## config.mk

```make
export PLATFORM = ihp-sg13g2
export DESIGN_NAME = andla_fme0_om_wb_flat
export DESIGN_NICKNAME = d
export VERILOG_FILES = /design/src/rtl/andla_fme0_pkg.sv /design/src/rtl/andla_fme0_om_wb_if.sv /design/src/rtl/andla_fme0_om_addr_cnt.sv /design/src/rtl/andla_fme0_om_wb.sv /design/src/flat_wrapper.sv
export SDC_FILE = /design/constraint.sdc
export NUM_CORES = 1
export LEC_CHECK = 0
export ABC_AREA = 1
export BUFFER_PORTS_ARGS = -buffer_cell sg13g2_buf_2
export CAP_MARGIN = 10
export CORE_ASPECT_RATIO = 1.2
export CORE_UTILIZATION = 35
export CTS_CLUSTER_DIAMETER = 150
export CTS_CLUSTER_SIZE = 4
export DETAILED_ROUTE_END_ITERATION = 10
export GPL_ROUTABILITY_DRIVEN = 0
export GPL_TIMING_DRIVEN = 1
export PLACE_DENSITY = 0.6
export SKIP_CTS_REPAIR_TIMING = 1
export SLEW_MARGIN = 20
export SYNTH_ARGS = -nofsm -noshare
export SYNTH_HDL_FRONTEND = slang
export SYNTH_SLANG_ARGS = --single-unit
```

## constraint.sdc

```tcl
create_clock -name clk -period 6.71 [get_ports clk]
set_input_delay 0.3355 -clock clk [delete_from_list [all_inputs] [get_ports clk]]
set_output_delay 0.3355 -clock clk [all_outputs]
set_load 0.005 [all_outputs]
```

## src/rtl/andla_fme0_pkg.sv

```systemverilog
// Shared fme0 types and width defaults used by the output-map writeback path.
// Widths follow the FME0 bitwidth macros when the build provides them.
`ifndef FME0_OM_ADDR_INIT_BITWIDTH
`define FME0_OM_ADDR_INIT_BITWIDTH 32
`endif
`ifndef FME0_OM_DIM_BITWIDTH
`define FME0_OM_DIM_BITWIDTH 16
`endif

package andla_fme0_pkg;

   localparam int FME0_OM_ADDR_W = `FME0_OM_ADDR_INIT_BITWIDTH;
   localparam int FME0_OM_DIM_W  = `FME0_OM_DIM_BITWIDTH;
   localparam int FME0_OM_DATA_W = 256;

   typedef enum logic [1:0] {
      IDLE = 2'd0,
      RUN  = 2'd1,
      ERR  = 2'd2
   } fme0_om_state_e;

endpackage

```

## src/rtl/andla_fme0_om_wb_if.sv

```systemverilog
// Result-beat stream and output-map write port of the fme0 writeback stage.
// Both channels: a transfer happens on a rising edge where valid & ready are high;
// once valid is raised, the payload holds steady until that transfer.
interface andla_fme0_om_wb_if
   import andla_fme0_pkg::*;
#(
   parameter int OM_ADDR_W = FME0_OM_ADDR_W,
   parameter int DATA_W    = FME0_OM_DATA_W
);

   logic                 res_valid;
   logic                 res_ready;
   logic [DATA_W-1:0]    res_data;
   logic                 res_last;
   logic                 om_wr_valid;
   logic                 om_wr_ready;
   logic [OM_ADDR_W-1:0] om_wr_addr;
   logic [DATA_W-1:0]    om_wr_data;

   // slave: the writeback stage; master: engine plus SRAM arbiter around it
   modport slave (
      input  res_valid, res_data, res_last, om_wr_ready,
      output res_ready, om_wr_valid, om_wr_addr, om_wr_data
   );

   modport master (
      output res_valid, res_data, res_last, om_wr_ready,
      input  res_ready, om_wr_valid, om_wr_addr, om_wr_data
   );

endinterface

```

## src/rtl/andla_fme0_om_addr_cnt.sv

```systemverilog
// Incremental output-map address walker: channel/pixel/row counters with running bases.
// Bases carry one extra bit that sticks once any add has carried out of the address width.
module andla_fme0_om_addr_cnt
   import andla_fme0_pkg::*;
#(
   parameter int OM_ADDR_W = FME0_OM_ADDR_W,
   parameter int DIM_W     = FME0_OM_DIM_W
) (
   input  logic                 clk,
   input  logic                 rst_n,
   input  logic                 load,
   input  logic                 step,
   input  logic [OM_ADDR_W-1:0] addr_init,
   input  logic [DIM_W-1:0]     ow,
   input  logic [DIM_W-1:0]     oh,
   input  logic [DIM_W-1:0]     oc,
   input  logic [DIM_W-1:0]     ocow,
   output logic [OM_ADDR_W-1:0] addr,
   output logic                 is_final,
   output logic                 ovf
);

   localparam int AW = OM_ADDR_W + 1;

   logic [DIM_W-1:0] ow_q, oh_q, oc_q, ocow_q;
   logic [DIM_W-1:0] c_q, x_q, y_q;
   logic [AW-1:0]    pix_q, row_q;
   logic [AW-1:0]    cur_sum, pix_adv, row_adv;
   logic             c_end, x_end, y_end;

   function automatic logic [AW-1:0] add_sticky(input logic [AW-1:0] base,
                                                 input logic [DIM_W-1:0] inc);
      logic [AW-1:0] sum;
      sum = {1'b0, base[AW-2:0]} + AW'(inc);
      return {sum[AW-1] | base[AW-1], sum[AW-2:0]};
   endfunction

   assign cur_sum = add_sticky(pix_q, c_q);
   assign pix_adv = add_sticky(pix_q, oc_q);
   assign row_adv = add_sticky(row_q, ocow_q);

   assign addr = cur_sum[OM_ADDR_W-1:0];
   assign ovf  = cur_sum[OM_ADDR_W];

   assign c_end    = (c_q == oc_q - DIM_W'(1));
   assign x_end    = (x_q == ow_q - DIM_W'(1));
   assign y_end    = (y_q == oh_q - DIM_W'(1));
   assign is_final = c_end && x_end && y_end;

   always_ff @(posedge clk or negedge rst_n) begin
      if (!rst_n) begin
         ow_q   <= '0;
         oh_q   <= '0;
         oc_q   <= '0;
         ocow_q <= '0;
         c_q    <= '0;
         x_q    <= '0;
         y_q    <= '0;
         pix_q  <= '0;
         row_q  <= '0;
      end else if (load) begin
         ow_q   <= ow;
         oh_q   <= oh;
         oc_q   <= oc;
         ocow_q <= ocow;
         c_q    <= '0;
         x_q    <= '0;
         y_q    <= '0;
         pix_q  <= {1'b0, addr_init};
         row_q  <= {1'b0, addr_init};
      end else if (step) begin
         if (!c_end) begin
            c_q <= c_q + DIM_W'(1);
         end else begin
            c_q <= '0;
            if (!x_end) begin
               x_q   <= x_q + DIM_W'(1);
               pix_q <= pix_adv;
            end else begin
               // next row starts at the advanced row base
               x_q   <= '0;
               y_q   <= y_q + DIM_W'(1);
               row_q <= row_adv;
               pix_q <= row_adv;
            end
         end
      end
   end

endmodule

```

## src/rtl/andla_fme0_om_wb.sv

```systemverilog
// Output-map writeback: turns fme0 result beats into addressed SRAM writes through a
// one-deep registered write port, reporting layer completion or an exception.
module andla_fme0_om_wb
   import andla_fme0_pkg::*;
#(
   parameter int OM_ADDR_W = FME0_OM_ADDR_W,
   parameter int DIM_W     = FME0_OM_DIM_W,
   parameter int DATA_W    = FME0_OM_DATA_W
) (
   input  logic                 clk,
   input  logic                 rst_n,
   input  logic                 start,
   input  logic [OM_ADDR_W-1:0] rf_fme0_om_addr_init,
   input  logic [DIM_W-1:0]     rf_fme0_om_ow,
   input  logic [DIM_W-1:0]     rf_fme0_om_oh,
   input  logic [DIM_W-1:0]     rf_fme0_om_oc,
   input  logic [DIM_W-1:0]     rf_fme0_om_alignment_ocow,
   andla_fme0_om_wb_if.slave    om_bus,
   output logic                 busy,
   output logic                 done,
   output logic                 rf_fme0_except_trigger,
   output fme0_om_state_e       state_dbg
);

   fme0_om_state_e state_q, state_d;

   logic                 load, step, set_exc, clr_exc, finish;
   logic                 can_take, beat, bad, wr_drain, cfg_zero;
   logic                 wr_valid_q, wr_last_q, done_q, exc_q;
   logic [OM_ADDR_W-1:0] wr_addr_q, cnt_addr;
   logic [DATA_W-1:0]    wr_data_q;
   logic                 cnt_final, cnt_ovf;

   andla_fme0_om_addr_cnt #(
      .OM_ADDR_W (OM_ADDR_W),
      .DIM_W     (DIM_W)
   ) u_addr_cnt (
      .clk       (clk),
      .rst_n     (rst_n),
      .load      (load),
      .step      (step),
      .addr_init (rf_fme0_om_addr_init),
      .ow        (rf_fme0_om_ow),
      .oh        (rf_fme0_om_oh),
      .oc        (rf_fme0_om_oc),
      .ocow      (rf_fme0_om_alignment_ocow),
      .addr      (cnt_addr),
      .is_final  (cnt_final),
      .ovf       (cnt_ovf)
   );

   assign cfg_zero = (rf_fme0_om_ow == '0) || (rf_fme0_om_oh == '0) || (rf_fme0_om_oc == '0);
   assign wr_drain = wr_valid_q && om_bus.om_wr_ready;
   // The register may refill in the cycle it drains; nothing is taken behind the layer's last beat.
   assign can_take = (state_q == RUN) && (!wr_valid_q || (om_bus.om_wr_ready && !wr_last_q));
   assign beat     = can_take && om_bus.res_valid;
   assign bad      = beat && ((om_bus.res_last != cnt_final) || cnt_ovf);

   always_ff @(posedge clk or negedge rst_n) begin
      if (!rst_n) state_q <= IDLE;
      else        state_q <= state_d;
   end

   always_comb begin
      state_d = state_q;
      load    = 1'b0;
      step    = 1'b0;
      set_exc = 1'b0;
      clr_exc = 1'b0;
      finish  = 1'b0;
      case (state_q)
         IDLE, ERR: begin
            if (start) begin
               clr_exc = 1'b1;
               if (cfg_zero) begin
                  set_exc = 1'b1;
                  state_d = ERR;
               end else begin
                  load    = 1'b1;
                  state_d = RUN;
               end
            end
         end
         RUN: begin
            if (bad) begin
               set_exc = 1'b1;
               state_d = ERR;
            end else begin
               step = beat;
               if (wr_drain && wr_last_q) begin
                  finish  = 1'b1;
                  state_d = IDLE;
               end
            end
         end
         default: state_d = IDLE;
      endcase
   end

   // A write already in the register keeps draining even after an error.
   always_ff @(posedge clk or negedge rst_n) begin
      if (!rst_n) begin
         wr_valid_q <= 1'b0;
         wr_last_q  <= 1'b0;
         wr_addr_q  <= '0;
         wr_data_q  <= '0;
         done_q     <= 1'b0;
         exc_q      <= 1'b0;
      end else begin
         if (step) begin
            wr_valid_q <= 1'b1;
            wr_last_q  <= om_bus.res_last;
            wr_addr_q  <= cnt_addr;
            wr_data_q  <= om_bus.res_data;
         end else if (wr_drain) begin
            wr_valid_q <= 1'b0;
            wr_last_q  <= 1'b0;
         end
         done_q <= finish;
         if (set_exc)      exc_q <= 1'b1;
         else if (clr_exc) exc_q <= 1'b0;
      end
   end

   assign om_bus.res_ready    = can_take;
   assign om_bus.om_wr_valid  = wr_valid_q;
   assign om_bus.om_wr_addr   = wr_addr_q;
   assign om_bus.om_wr_data   = wr_data_q;
   assign busy                = (state_q == RUN);
   assign done                = done_q;
   assign rf_fme0_except_trigger = exc_q;
   assign state_dbg           = state_q;

endmodule

```

## src/flat_wrapper.sv

```systemverilog
// flat-port wrapper written by rule: the top's interface ports become plain ports
module andla_fme0_om_wb_flat import andla_fme0_pkg::*;
#(
   parameter int OM_ADDR_W = FME0_OM_ADDR_W,
   parameter int DIM_W     = FME0_OM_DIM_W,
   parameter int DATA_W    = FME0_OM_DATA_W
)
  (clk, rst_n, start, rf_fme0_om_addr_init, rf_fme0_om_ow, rf_fme0_om_oh, rf_fme0_om_oc, rf_fme0_om_alignment_ocow, busy, done, rf_fme0_except_trigger, state_dbg, om_bus_res_valid, om_bus_res_data, om_bus_res_last, om_bus_om_wr_ready, om_bus_res_ready, om_bus_om_wr_valid, om_bus_om_wr_addr, om_bus_om_wr_data);
  andla_fme0_om_wb_if #(.OM_ADDR_W(OM_ADDR_W), .DATA_W(DATA_W)) om_bus_i ();
  input  logic clk;
  input  logic rst_n;
  input  logic start;
  input  logic [OM_ADDR_W-1:0] rf_fme0_om_addr_init;
  input  logic [DIM_W-1:0] rf_fme0_om_ow;
  input  logic [DIM_W-1:0] rf_fme0_om_oh;
  input  logic [DIM_W-1:0] rf_fme0_om_oc;
  input  logic [DIM_W-1:0] rf_fme0_om_alignment_ocow;
  output logic busy;
  output logic done;
  output logic rf_fme0_except_trigger;
  output fme0_om_state_e state_dbg;
  input wire logic [$bits(om_bus_i.res_valid)-1:0] om_bus_res_valid;
  input wire logic [$bits(om_bus_i.res_data)-1:0] om_bus_res_data;
  input wire logic [$bits(om_bus_i.res_last)-1:0] om_bus_res_last;
  input wire logic [$bits(om_bus_i.om_wr_ready)-1:0] om_bus_om_wr_ready;
  output wire logic [$bits(om_bus_i.res_ready)-1:0] om_bus_res_ready;
  output wire logic [$bits(om_bus_i.om_wr_valid)-1:0] om_bus_om_wr_valid;
  output wire logic [$bits(om_bus_i.om_wr_addr)-1:0] om_bus_om_wr_addr;
  output wire logic [$bits(om_bus_i.om_wr_data)-1:0] om_bus_om_wr_data;
  assign om_bus_i.res_valid = om_bus_res_valid;
  assign om_bus_i.res_data = om_bus_res_data;
  assign om_bus_i.res_last = om_bus_res_last;
  assign om_bus_i.om_wr_ready = om_bus_om_wr_ready;
  assign om_bus_res_ready = om_bus_i.res_ready;
  assign om_bus_om_wr_valid = om_bus_i.om_wr_valid;
  assign om_bus_om_wr_addr = om_bus_i.om_wr_addr;
  assign om_bus_om_wr_data = om_bus_i.om_wr_data;
  andla_fme0_om_wb #(.OM_ADDR_W(OM_ADDR_W), .DIM_W(DIM_W), .DATA_W(DATA_W)) u_core (.clk(clk), .rst_n(rst_n), .start(start), .rf_fme0_om_addr_init(rf_fme0_om_addr_init), .rf_fme0_om_ow(rf_fme0_om_ow), .rf_fme0_om_oh(rf_fme0_om_oh), .rf_fme0_om_oc(rf_fme0_om_oc), .rf_fme0_om_alignment_ocow(rf_fme0_om_alignment_ocow), .om_bus(om_bus_i), .busy(busy), .done(done), .rf_fme0_except_trigger(rf_fme0_except_trigger), .state_dbg(state_dbg));
endmodule
```

==> results by group, run 1 <==
Worst setup path
  – WP depth: 20
  – Top cell family by delay on the critical path: simple AND/OR/NAND/NOR gates
  – Crit start category: register
  – CP endpoint kind: register
  – Crit-path cells: nor3_1 -> nand3_1 -> nor3_2 -> nand3_1 -> nor3_2 -> nand3_1 -> nor2_1 -> nand2b_1 -> nand3_1 -> nor3_2 -> nand2_1 -> a21oi_2 -> nand4_1 -> buf_1 -> buf_1 -> buf_1 -> buf_1 -> buf_1 -> buf_1 -> mux2_1
  – WP buf/inv: 6
  – Crit path max fanout: 8
  – CP peak stage delay: 330 ps
  – R2R depth: 20
  – Worst Path Required: 6990 ps
  – Slowest-stage cell, CP: nand4_1
  – Critical path class: register to register
  – Crit path DAT: 4360 ps
  – Cell mode on critical path: buf_1

Yosys
  – Yosys Warn Count: 1
  – Mapped Cells: 2617
  – Commonest cells post-synth: nand2_1, dfrbpq_1, mux2_1
  – Dominant cells by area after synthesis: dfrbpq_1, mux2_1, nand2_1
  – Post-synth top area share: 0.5299
  – Synth Net Count: 2975
  – Mapped cell area: 43630 um^2
  – Most common cell in the synthesized netlist: nand2_1
  – Synth Register Bits: 472
  – Top_reg_cell synth: dfrbpq_1
  – Synth unique cells: 31
  – Part of the Yosys area used for sequential elements: 0.5299
  – Mean Syn Cell Area: 16.67 um^2
  – Area leader, netlist: dfrbpq_1

Worst hold path
  – Hold Path Class: input pin to register
  – Hold Crit Depth: 2

Floorplan
  – Ports: 653
  – Tapcell Cnt: 0
  – Die Height: 421.8 um
  – Starting Density: 0.3554
  – Std-Cell Rows: 101
  – Die X-Extent: 357.3 um
  – DIE AREA: 150700 um^2
  – Core box area: 122800 um^2

Clocking
  – Total number of H-tree levels: 5
  – CTS sink count: 472
  – CTS Buffer Depth: 4
  – Total CTS buffers: 167
  – Clock-pin slew on the worst setup and hold paths: 20 ps
  – Cell chosen for the clock root: buf_16
  – CTS tree: built
  – Clock Latency Late Sink: 410 ps

STA
  – Max-slew violations: 0
  – Max-fanout violation count: 1
  – WHS: 122.4 ps
  – Setup_tns: 0 ps
  – Unrepaired setup endpoints after global routing: no
  – Fin. Hold Viols: 0
  – Least-Margin Pin Slew: 535.9 ps
  – Final clock skew: 27.03 ps
  – Final WS setup: 2634 ps
  – Min Tclk post-route: 4076 ps
  – Final setup viols: 0
  – FMAX: 245.4 MHz
  – Max transition margin: 0.7863
  – Final Cycle Share: 0.6074

Cells and area
  – Diode count: 0
  – Nets: 3845
  – Area growth from synthesis to layout: 32.33%
  – Fraction of layout cells with a size suffix above 1: 0.2415
  – Filler instances: 7013
  – Post-route cell area: 57740 um^2

Power and ir drop
  – Tot Pwr: 14.95 mW
  – Max VDD drop: 13.92 mV
  – Static Leak: 4548 nW
  – Pwr Density: 258.9 nW/um^2

Routing
  – Detailed-router iteration count before antenna repair: 5
  – Initial DRC count: 1116
  – Final ANT Viol Nets: 0
  – Vias per cell: 5.775
  – Final wirelength: 121300 um
  – Post-route DRC violation count: 0
  – Vias: 20.18k
  – Routed len/inst: 34.71 um

Global routing
  – Largest net degree at the start of global routing: 17
  – First-pass GRT wire length: 168100 um
  – Initial antenna violation count: 0
  – GRT Total Usage: 0.1012
  – Vias in the first global route: 20.59k
  – Gr ovfl total: 0

Run status
  – Status: complete, but fails checks
  – Violated checks: max-fanout violations

Placement
  – HPWL after detailed placement: 100200 um
  – Post-place setup slack: 2634 ps
  – Area post-placement: 49660 um^2
  – IO buf count: 652

Flow run
  – Number of max-cap violations: 0
worst reg2reg max path: stages (launching register included):
cell      delay [ps]
dfrbpq_1         200
nor3_1           200
nand3_1          230
nor3_2           170
nand3_1          220
nor3_2           170
nand3_1          210
nor2_1           130
nand2b_1         100
nand3_1          130
nor3_2           190
nand2_1          100
a21oi_2           80
nand4_1          330
buf_1            240
buf_1            200
buf_1            190
buf_1            220
buf_1            240
buf_1            240
mux2_1           180
power by group:
group	internal [mW]	switching, mW	total [mW]
Combinational	1.75	1.83	3.58
Clock	3.82	1.32	5.15
Sequential	5.60	0.613	6.21
Total	11.2	3.77	14.9
metrics by stage:
stage | util | std cells
after global placement | 0.4045 | 3315
after global routing | 0.4703 | 3495
final | 0.4703 | 3495
after CTS | 0.4699 | 3492
after floorplan | - | 2617
after detailed placement | 0.4045 | 3315
routing by layer:
layer | up-vias | wire length, um | global-route usage
Metal1 | 10614 | - | -
Metal2 | 9201 | 59420 | 0.2320
Metal5 | - | 40 | 0
Metal3 | 363 | 58970 | 0.1757
Metal4 | 6 | 2867 | 0.001505
registers in the layout, summed over array words and instances, names as in the netlist, 32 cells and up:
name	cells
u_core.om_bus.om_wr_addr	32
u_core.u_addr_cnt.pix_q	33
u_core.u_addr_cnt.row_q	33
u_core.om_bus.om_wr_data	256
cells in the final DEF (no fill, tap or decap), types with 8 or more instances in the layout:
cell type,n
buf_2,652
nand2_1,635
dfrbpq_1,472
mux2_1,282
nor2_1,214
buf_1,207
inv_1,203
buf_16,177
o21ai_1,130
nand3_1,115
xnor2_1,100
a21oi_1,96
nand2b_1,44
nor3_1,40
nor2b_1,30
xor2_1,21
nand4_1,14
nor4_1,12
and2_1,8
nand3b_1,8
final cells by class:
class	count	area (um^2)	area share
sequential	472	23120	0.4005
multi-input combinational	1780	18010	0.3119
clock buffer	177	8029	0.1390
timing repair buffer	862	7466	0.1293
inverter	204	1112	0.01926
cells by family after synthesis:
kind of cell / Yosys count / share of synthesized area
simple gates: 1137 / 0.2044
flops: 472 / 0.5299
buf+inv: 365 / 0.05730
mux: 282 / 0.1173
compound gates: 240 / 0.05085
xor+xnor: 121 / 0.04025
final timing paths:
check / slack, ps / to / startpoint
setup / recovery: 2630 / u_core.om_bus.om_wr_data[157] / u_core.u_addr_cnt.oh_q[1]
hold / removal: 120 / u_core.om_bus.om_wr_data[31] / om_bus_res_data[31]
setup reg to reg: 2630 / u_core.om_bus.om_wr_data[157] / u_core.u_addr_cnt.oh_q[1]
hold reg to reg: 280 / u_core.om_bus.om_wr_addr[4] / u_core.om_bus.om_wr_addr[4]
max in group asynchronous: 4810 / u_core.om_bus.om_wr_data[198] / rst_n
min in group asynchronous: 220 / u_core.u_addr_cnt.row_q[5] / rst_n
No activity file was read; power rests on OpenSTA's default activity.
==> run 2: changes to the inputs <==
--- a/config.mk
+++ b/config.mk
@@ -15,7 +15,7 @@
 export DETAILED_ROUTE_END_ITERATION = 10
 export GPL_ROUTABILITY_DRIVEN = 0
 export GPL_TIMING_DRIVEN = 1
-export PLACE_DENSITY = 0.6
+export PLACE_DENSITY = 0.62
 export SKIP_CTS_REPAIR_TIMING = 1
 export SLEW_MARGIN = 20
 export SYNTH_ARGS = -nofsm -noshare
==> constraint.sdc (replaced) <==
create_clock -name clk -period 3.3 [get_ports clk]
set_input_delay 0.165 -clock clk [delete_from_list [all_inputs] [get_ports clk]]
set_output_delay 0.165 -clock clk [all_outputs]
set_load 0.005 [all_outputs]
==> run 2 against run 1 <==
Effect of this change:
- the run still ends with max-fanout violations unresolved
- final cell count rose by 11%
- clock-buffer cell count did not move
- design area rose by 10%
- first-iteration DRC count rose by 14%
- register-to-register slack got worse by 2500 ps
- flip-flop and latch count did not move
- clock skew fell by 5.3 ps
- critical path depth rose by 3
- setup slack got worse by 2500 ps
- sequential power rose by 100%
- critical endpoint is now u_core.om_bus.om_wr_data[104]
- highest routed layer unchanged
==> results by group, run 2 (same netlist as run 1, synthesis figures left out) <==
Cells and area
  – Area growth from synthesis to layout: 45.59% (was 32.33%)
  – Max FFs per register: 256 (unchanged)
  – Fraction of layout cells with a size suffix above 1: 0.2267 (was 0.2415)
  – Layout Cells excl Fill: 3864 (was 3495)
  – Diode count: 0 (unchanged)
  – Most common cell after layout, fill and taps aside: buf_2 (unchanged)
  – Nets: 4214 (was 3845)
  – Post-route cell area: 63530 um^2 (was 57740 um^2)
  – Commonest cells after routing, fill and taps aside: buf_2, nand2_1, dfrbpq_1, dlygate4sd3_1, mux2_1 (was buf_2, nand2_1, dfrbpq_1, mux2_1, nor2_1)

Clocking
  – Cell chosen for the clock root: buf_16 (unchanged)
  – CTS Buffer Depth: 4 (unchanged)
  – Clock Latency Late Sink: 400 ps (was 410 ps)
  – CTS tree: built (unchanged)
  – CTS sink count: 472 (unchanged)
  – Clock-pin slew on the worst setup and hold paths: 20 ps (about the same)
  – Total CTS buffers: 167 (unchanged)
  – Total number of H-tree levels: 5 (unchanged)

Worst setup path
  – Crit start category: register (unchanged)
  – Slowest-stage cell, CP: dfrbpq_1 (was nand4_1)
  – Crit path max fanout: 8 (unchanged)
  – Cell mode on critical path: buf_2 (was buf_1)
  – Critical path class: register to register (unchanged)
  – Top cell family by delay on the critical path: simple AND/OR/NAND/NOR gates (unchanged)
  – Crit path DAT: 3390 ps (was 4360 ps)
  – Worst Path Required: 3570 ps (was 6990 ps)
  – WP buf/inv: 8 (was 6)
  – Crit-path cells: nor2_2 -> nand4_1 -> buf_2 -> nand2b_1 -> nor2_2 -> nand4_1 -> nor3_2 -> nand4_1 -> buf_2 -> inv_2 -> nor2_1 -> nor2_1 -> nand2_1 -> nor3_2 -> nand2_1 -> a21oi_2 -> nand4_1 -> buf_2 -> buf_8 -> buf_2 -> buf_2 -> buf_1 -> mux2_1 (was nor3_1 -> nand3_1 -> nor3_2 -> nand3_1 -> nor3_2 -> nand3_1 -> nor2_1 -> nand2b_1 -> nand3_1 -> nor3_2 -> nand2_1 -> a21oi_2 -> nand4_1 -> buf_1 -> buf_1 -> buf_1 -> buf_1 -> buf_1 -> buf_1 -> mux2_1)
  – CP peak stage delay: 230 ps (was 330 ps)
  – CP endpoint kind: register (unchanged)

Floorplan
  – Std-Cell Rows: 101 (unchanged)
  – Die X-Extent: 357.3 um (unchanged)
  – Ports: 653 (unchanged)
  – Starting Density: 0.3554 (unchanged)
  – DIE AREA: 150700 um^2 (unchanged)
  – Tapcell Cnt: 0 (unchanged)
  – Die Height: 421.8 um (unchanged)
  – Core box area: 122800 um^2 (unchanged)

STA
  – Final clock skew: 21.74 ps (was 27.03 ps)
  – FMAX: 320.5 MHz (was 245.4 MHz)
  – Max-fanout violation count: 1 (unchanged)
  – Final WS setup: 179.7 ps (was 2634 ps)
  – Fin. Hold Viols: 0 (unchanged)
  – Max-slew violations: 0 (unchanged)
  – WHS: 34.62 ps (was 122.4 ps)
  – Final setup viols: 0 (unchanged)
  – Min Tclk post-route: 3120 ps (was 4076 ps)
  – Max transition margin: 0.8382 (was 0.7863)
  – Least-Margin Pin Slew: 405.7 ps (was 535.9 ps)
  – Setup_tns: 0 ps (unchanged)
  – Final Cycle Share: 0.9456 (was 0.6074)

Routing
  – Final ANT Viol Nets: 0 (unchanged)
  – Post-route DRC violation count: 0 (unchanged)
  – Final wirelength: 135100 um (was 121300 um)
  – Routed len/inst: 34.96 um (was 34.71 um)
  – Initial DRC count: 1274 (was 1116)
  – Detailed-router iteration count before antenna repair: 5 (unchanged)
  – Vias: 22.75k (was 20.18k)
  – Vias per cell: 5.888 (was 5.775)

Worst hold path
  – Hold Path Class: input pin to register (unchanged)

Placement
  – Post-place setup slack: 163.2 ps (was 2634 ps)
  – Area post-placement: 50010 um^2 (was 49660 um^2)
  – HPWL after detailed placement: 98190 um (was 100200 um)
  – IO buf count: 652 (unchanged)
  – Placed cells: 3345 (was 3315)

Global routing
  – Vias in the first global route: 21.00k (was 20.59k)
  – First-pass GRT wire length: 168900 um (was 168100 um)
  – GRT Total Usage: 0.1012 (about the same)
  – Initial antenna violation count: 0 (unchanged)
  – Largest net degree at the start of global routing: 17 (unchanged)
  – Gr ovfl total: 0 (unchanged)

Flow run
  – Number of max-cap violations: 0 (unchanged)

Power and ir drop
  – Pwr Density: 490.3 nW/um^2 (was 258.9 nW/um^2)
  – Max VDD drop: 31.83 mV (was 13.92 mV)
  – Static Leak: 4350 nW (was 4548 nW)

Run status
  – Violated checks: max-fanout violations (unchanged)
  – Status: complete, but fails checks (unchanged)
-- run 2: layout make-up --
class	instances	area, um^2
sequential	472	23120
fill	6438	59250
timing repair buffer	1231	13250
multi-input combinational	1780	18010
inverter	204	1112
clock buffer	177	8029
-- run 2: path summary, 6_finish.rpt --
path / start / cells after the start / endpoint / slack [ps]
setup / recovery: u_core.u_addr_cnt.oc_q[0] / 23 / u_core.om_bus.om_wr_data[104] / 180
hold / removal: om_bus_res_data[50] / 2 / u_core.om_bus.om_wr_data[50] / 30
setup reg to reg: u_core.u_addr_cnt.oc_q[0] / 23 / u_core.om_bus.om_wr_data[104] / 180
hold reg to reg: u_core.om_bus.om_wr_addr[1] / 2 / u_core.om_bus.om_wr_addr[1] / 280
max in group asynchronous: rst_n / 6 / u_core.om_bus.om_wr_data[241] / 2010
min in group asynchronous: rst_n / 2 / u_core.u_addr_cnt.row_q[15] / 230
-- run 2: power by group --
part           total [mW]  switching (mW)  internal (mW)
combinational        7.86            4.05           3.81
sequential           12.7            1.34           11.4
clock                10.6            2.79           7.77
total                31.1            8.17           23.0
-- run 2: through the flow --
stage / total power, mW / utilization
global placement: 19.94 / 0.4073
floorplan: 16.75 / -
global route: 32.43 / 0.5174
finish: 31.15 / 0.5174
CTS: 30.58 / 0.4727
detailed placement: 19.99 / 0.4073
-- run 2: layer usage --
metal | track usage | wire, um
Metal5 | 0 | 165
Metal3 | 0.1728 | 61240
Metal2 | 0.2340 | 67420
Metal4 | 0.002870 | 6266
==> run 3: changes to the inputs <==
--- a/config.mk
+++ b/config.mk
@@ -5,7 +5,6 @@
 export SDC_FILE = /design/constraint.sdc
 export NUM_CORES = 1
 export LEC_CHECK = 0
-export ABC_AREA = 1
 export BUFFER_PORTS_ARGS = -buffer_cell sg13g2_buf_2
 export CAP_MARGIN = 10
 export CORE_ASPECT_RATIO = 1.2
@@ -15,7 +14,7 @@
 export DETAILED_ROUTE_END_ITERATION = 10
 export GPL_ROUTABILITY_DRIVEN = 0
 export GPL_TIMING_DRIVEN = 1
-export PLACE_DENSITY = 0.62
+export PLACE_DENSITY = 0.61
 export SKIP_CTS_REPAIR_TIMING = 1
 export SLEW_MARGIN = 20
 export SYNTH_ARGS = -nofsm -noshare
==> run 3 against run 2 <==
Effect of this change:
- the flow still finishes with violations (max-fanout violations)
- clock-buffer cell count is the same
- via count up 2.8%
- final cell count is 4.6% lower
- flip-flop and latch count stayed put
- critical endpoint is now u_core.om_bus.om_wr_data[186]
- highest routed layer unchanged
==> results by group, run 3 <==
Worst hold path
  – Hold Path Class: input pin to register (unchanged)

Run status
  – Status: complete, but fails checks (unchanged)
  – Violated checks: max-fanout violations (unchanged)

STA
  – FMAX: 334.0 MHz (was 320.5 MHz)
  – Final WS setup: 306.3 ps (was 179.7 ps)
  – Setup_tns: 0 ps (unchanged)
  – Final setup viols: 0 (unchanged)
  – Fin. Hold Viols: 0 (unchanged)
  – Max-fanout violation count: 1 (unchanged)
  – Min Tclk post-route: 2994 ps (was 3120 ps)
  – Max-slew violations: 0 (unchanged)
  – WHS: 26.03 ps (was 34.62 ps)
  – Final Cycle Share: 0.9072 (was 0.9456)
  – Least-Margin Pin Slew: 556.7 ps (was 405.7 ps)
  – Max transition margin: 0.7780 (was 0.8382)
  – Final clock skew: 20.26 ps (was 21.74 ps)
  – Unrepaired setup endpoints after global routing: no

Floorplan
  – Die X-Extent: 368.3 um (was 357.3 um)
  – Ports: 653 (unchanged)
  – Std-Cell Rows: 105 (was 101)
  – Core box area: 132000 um^2 (was 122800 um^2)
  – Starting Density: 0.3534 (was 0.3554)
  – Tapcell Cnt: 0 (unchanged)
  – Die Height: 435.0 um (was 421.8 um)
  – DIE AREA: 160200 um^2 (was 150700 um^2)

Power and ir drop
  – Sequential share of power: 0.403 (was 0.409)
  – Switching share of power: 0.2639 (was 0.2624)
  – Sw Pwr: 8.246 mW (was 8.173 mW)
  – Gate power share: 0.259 (was 0.252)
  – Static Leak: 4868 nW (was 4350 nW)
  – Clock share of power: 0.338 (was 0.339)
  – Max VDD drop: 12.78 mV (was 31.83 mV)
  – Pwr Density: 483.3 nW/um^2 (was 490.3 nW/um^2)
  – Pint: 22.99 mW (was 22.97 mW)

Placement
  – Post-place setup slack: 163.2 ps (about the same)
  – Area post-placement: 51160 um^2 (was 50010 um^2)
  – IO buf count: 652 (unchanged)
  – HPWL after detailed placement: 100500 um (was 98190 um)

Clocking
  – Cell chosen for the clock root: buf_16 (unchanged)
  – CTS Buffer Depth: 4 (unchanged)
  – Clock-pin slew on the worst setup and hold paths: 20 ps (about the same)
  – CTS tree: built (unchanged)
  – Clock Latency Late Sink: 400 ps (about the same)
  – Total CTS buffers: 167 (unchanged)
  – Total number of H-tree levels: 5 (unchanged)
  – CTS sink count: 472 (unchanged)

Routing
  – Vias per cell: 6.345 (was 5.888)
  – Detailed-router iteration count before antenna repair: 5 (unchanged)
  – Final ANT Viol Nets: 0 (unchanged)
  – Initial DRC count: 1542 (was 1274)
  – Vias: 23.38k (was 22.75k)
  – Routed len/inst: 37.19 um (was 34.96 um)
  – Final wirelength: 137100 um (was 135100 um)
  – Post-route DRC violation count: 0 (unchanged)

Cells and area
  – Commonest cells after routing, fill and taps aside: buf_2, dfrbpq_1, dlygate4sd3_1, mux2_1, buf_1 (was buf_2, nand2_1, dfrbpq_1, dlygate4sd3_1, mux2_1)
  – Post-route cell area: 64650 um^2 (was 63530 um^2)
  – Diode count: 0 (unchanged)
  – Most common cell after layout, fill and taps aside: buf_2 (unchanged)
  – Max FFs per register: 256 (unchanged)
  – Nets: 4035 (was 4214)
  – Area growth from synthesis to layout: 38.55% (was 45.59%)
  – Fraction of layout cells with a size suffix above 1: 0.2410 (was 0.2267)
  – Filler instances: 7093 (was 6438)

Yosys
  – Part of the Yosys area used for sequential elements: 0.4956 (was 0.5299)
  – Commonest cells post-synth: dfrbpq_1, mux2_1, o21ai_1 (was nand2_1, dfrbpq_1, mux2_1)
  – Mapped cell area: 46660 um^2 (was 43630 um^2)
  – Area leader, netlist: dfrbpq_1 (unchanged)
  – Yosys Warn Count: 1 (unchanged)
  – Post-synth top area share: 0.4956 (was 0.5299)
  – Dominant cells by area after synthesis: dfrbpq_1, mux2_1, o21ai_1 (was dfrbpq_1, mux2_1, nand2_1)
  – Synth unique cells: 39 (was 31)
  – Mean Syn Cell Area: 18.43 um^2 (was 16.67 um^2)
  – Top_reg_cell synth: dfrbpq_1 (unchanged)
  – Synth Register Bits: 472 (unchanged)
  – Synth Net Count: 2890 (was 2975)
  – Most common cell in the synthesized netlist: dfrbpq_1 (was nand2_1)
  – Mapped Cells: 2532 (was 2617)

Global routing
  – Gr ovfl total: 0 (unchanged)
  – Largest net degree at the start of global routing: 17 (unchanged)
  – Top Usage Layer GRT: Metal2 (unchanged)
  – First-pass GRT wire length: 177300 um (was 168900 um)
  – Global routing usage on Metal4: 0.001128 (was 0.002870)
  – GRT Total Usage: 0.09829 (was 0.1012)
  – Initial antenna violation count: 0 (unchanged)
  – Metal3 Track Usage GR: 0.1475 (was 0.1728)
  – Metal2 Use GR: 0.2551 (was 0.2340)
  – Vias in the first global route: 21.45k (was 21.00k)

Worst setup path
  – CP endpoint kind: register (unchanged)
  – Critical path class: register to register (unchanged)
  – Crit path DAT: 3270 ps (was 3390 ps)
  – Crit start category: register (unchanged)
  – Crit path max fanout: 8 (unchanged)
  – Worst Path Required: 3570 ps (about the same)

Flow run
  – Number of max-cap violations: 0 (unchanged)
==> run 3: cell types whose count changed after synthesis, sizes merged, moves of 34 or more <==
| cell | delta |
|---|---|
| a21o | +52 |
| a21oi | +51 |
| a22oi | +39 |
| and2 | +34 |
| buf | +134 |
| inv | -125 |
| mux2 | +39 |
| nand2 | -467 |
| nor2 | -96 |
| o21ai | +110 |
| xor2 | +34 |
==> run 3: worst paths after layout <==
path	startpoint	endpoint	slack, ps	cells past startpoint
setup / recovery	u_core.u_addr_cnt.oh_q[1]	u_core.om_bus.om_wr_data[186]	310	14
hold / removal	rf_fme0_om_oc[14]	u_core.u_addr_cnt.oc_q[14]	30	3
setup reg to reg	u_core.u_addr_cnt.oh_q[1]	u_core.om_bus.om_wr_data[186]	310	14
hold reg to reg	u_core.om_bus.om_wr_addr[20]	u_core.om_bus.om_wr_addr[20]	280	2
max in group asynchronous	rst_n	u_core.om_bus.om_wr_data[239]	2120	5
min in group asynchronous	rst_n	u_core.om_bus.om_wr_data[164]	280	2
==> run 3: per-stage QoR <==
step | instances | power [mW] | util
4_1_cts | 3351 | 30.70 | 0.4483
2_1_floorplan | 2532 | 17.34 | -
6_report | 3685 | 31.24 | 0.4896
3_3_place_gp | 3174 | 20.09 | 0.3875
5_1_grt | 3685 | 32.45 | 0.4896
3_5_place_dp | 3174 | 20.14 | 0.3875
==> run 3: worst max-delay path: stages, from the launching register on <==
cell and delay, ps:
dfrbpq_1 240, nor4_2 260, nand4_1 260, buf_1 170, or4_1 200, nand4_1 90
and4_1 210, nand3_1 140, o21ai_1 220, a21oi_2 160, nand2_2 80, buf_8 100
buf_1 220, buf_1 280, mux2_1 230
==> run 3: power by group through the flow <==
stage	clock network (mW)	logic, mW	registers [mW]
final	10.6	8.08	12.6
after global routing	10.9	8.77	12.8
after CTS	10.5	7.68	12.5
after detailed placement	0	7.61	12.5
after global placement	0	7.56	12.5
after floorplan	0	5.42	11.9
==> run 3: cell type report <==
cell class	count	area, um^2	area share
flip-flops and latches	472	23120	0.3577
multi-input cells	1686	19490	0.3015
repair buffers	1271	13570	0.2100
clock buffers	177	8029	0.1242
inverters	79	430.0	0.006652
==> run 3: cell families (layout without fill, tap and decap cells) <==
logic type	Yosys count	count (layout)	synth area share
flip-flops	472	472	0.4956
AND/OR/NAND/NOR	701	701	0.1361
buffers and inverters	374	1527	0.08695
AO/OA/AOI/OAI	514	514	0.1097
XOR/XNOR	150	150	0.04667
multiplexers	321	321	0.1249
==> run 3: metal layers <==
layer	routed length, um	share of wire	up-vias
Metal1	-	-	11435
Metal5	132	0.00096	-
Metal4	4881	0.036	12
Metal3	55350	0.40	648
Metal2	76690	0.56	11287
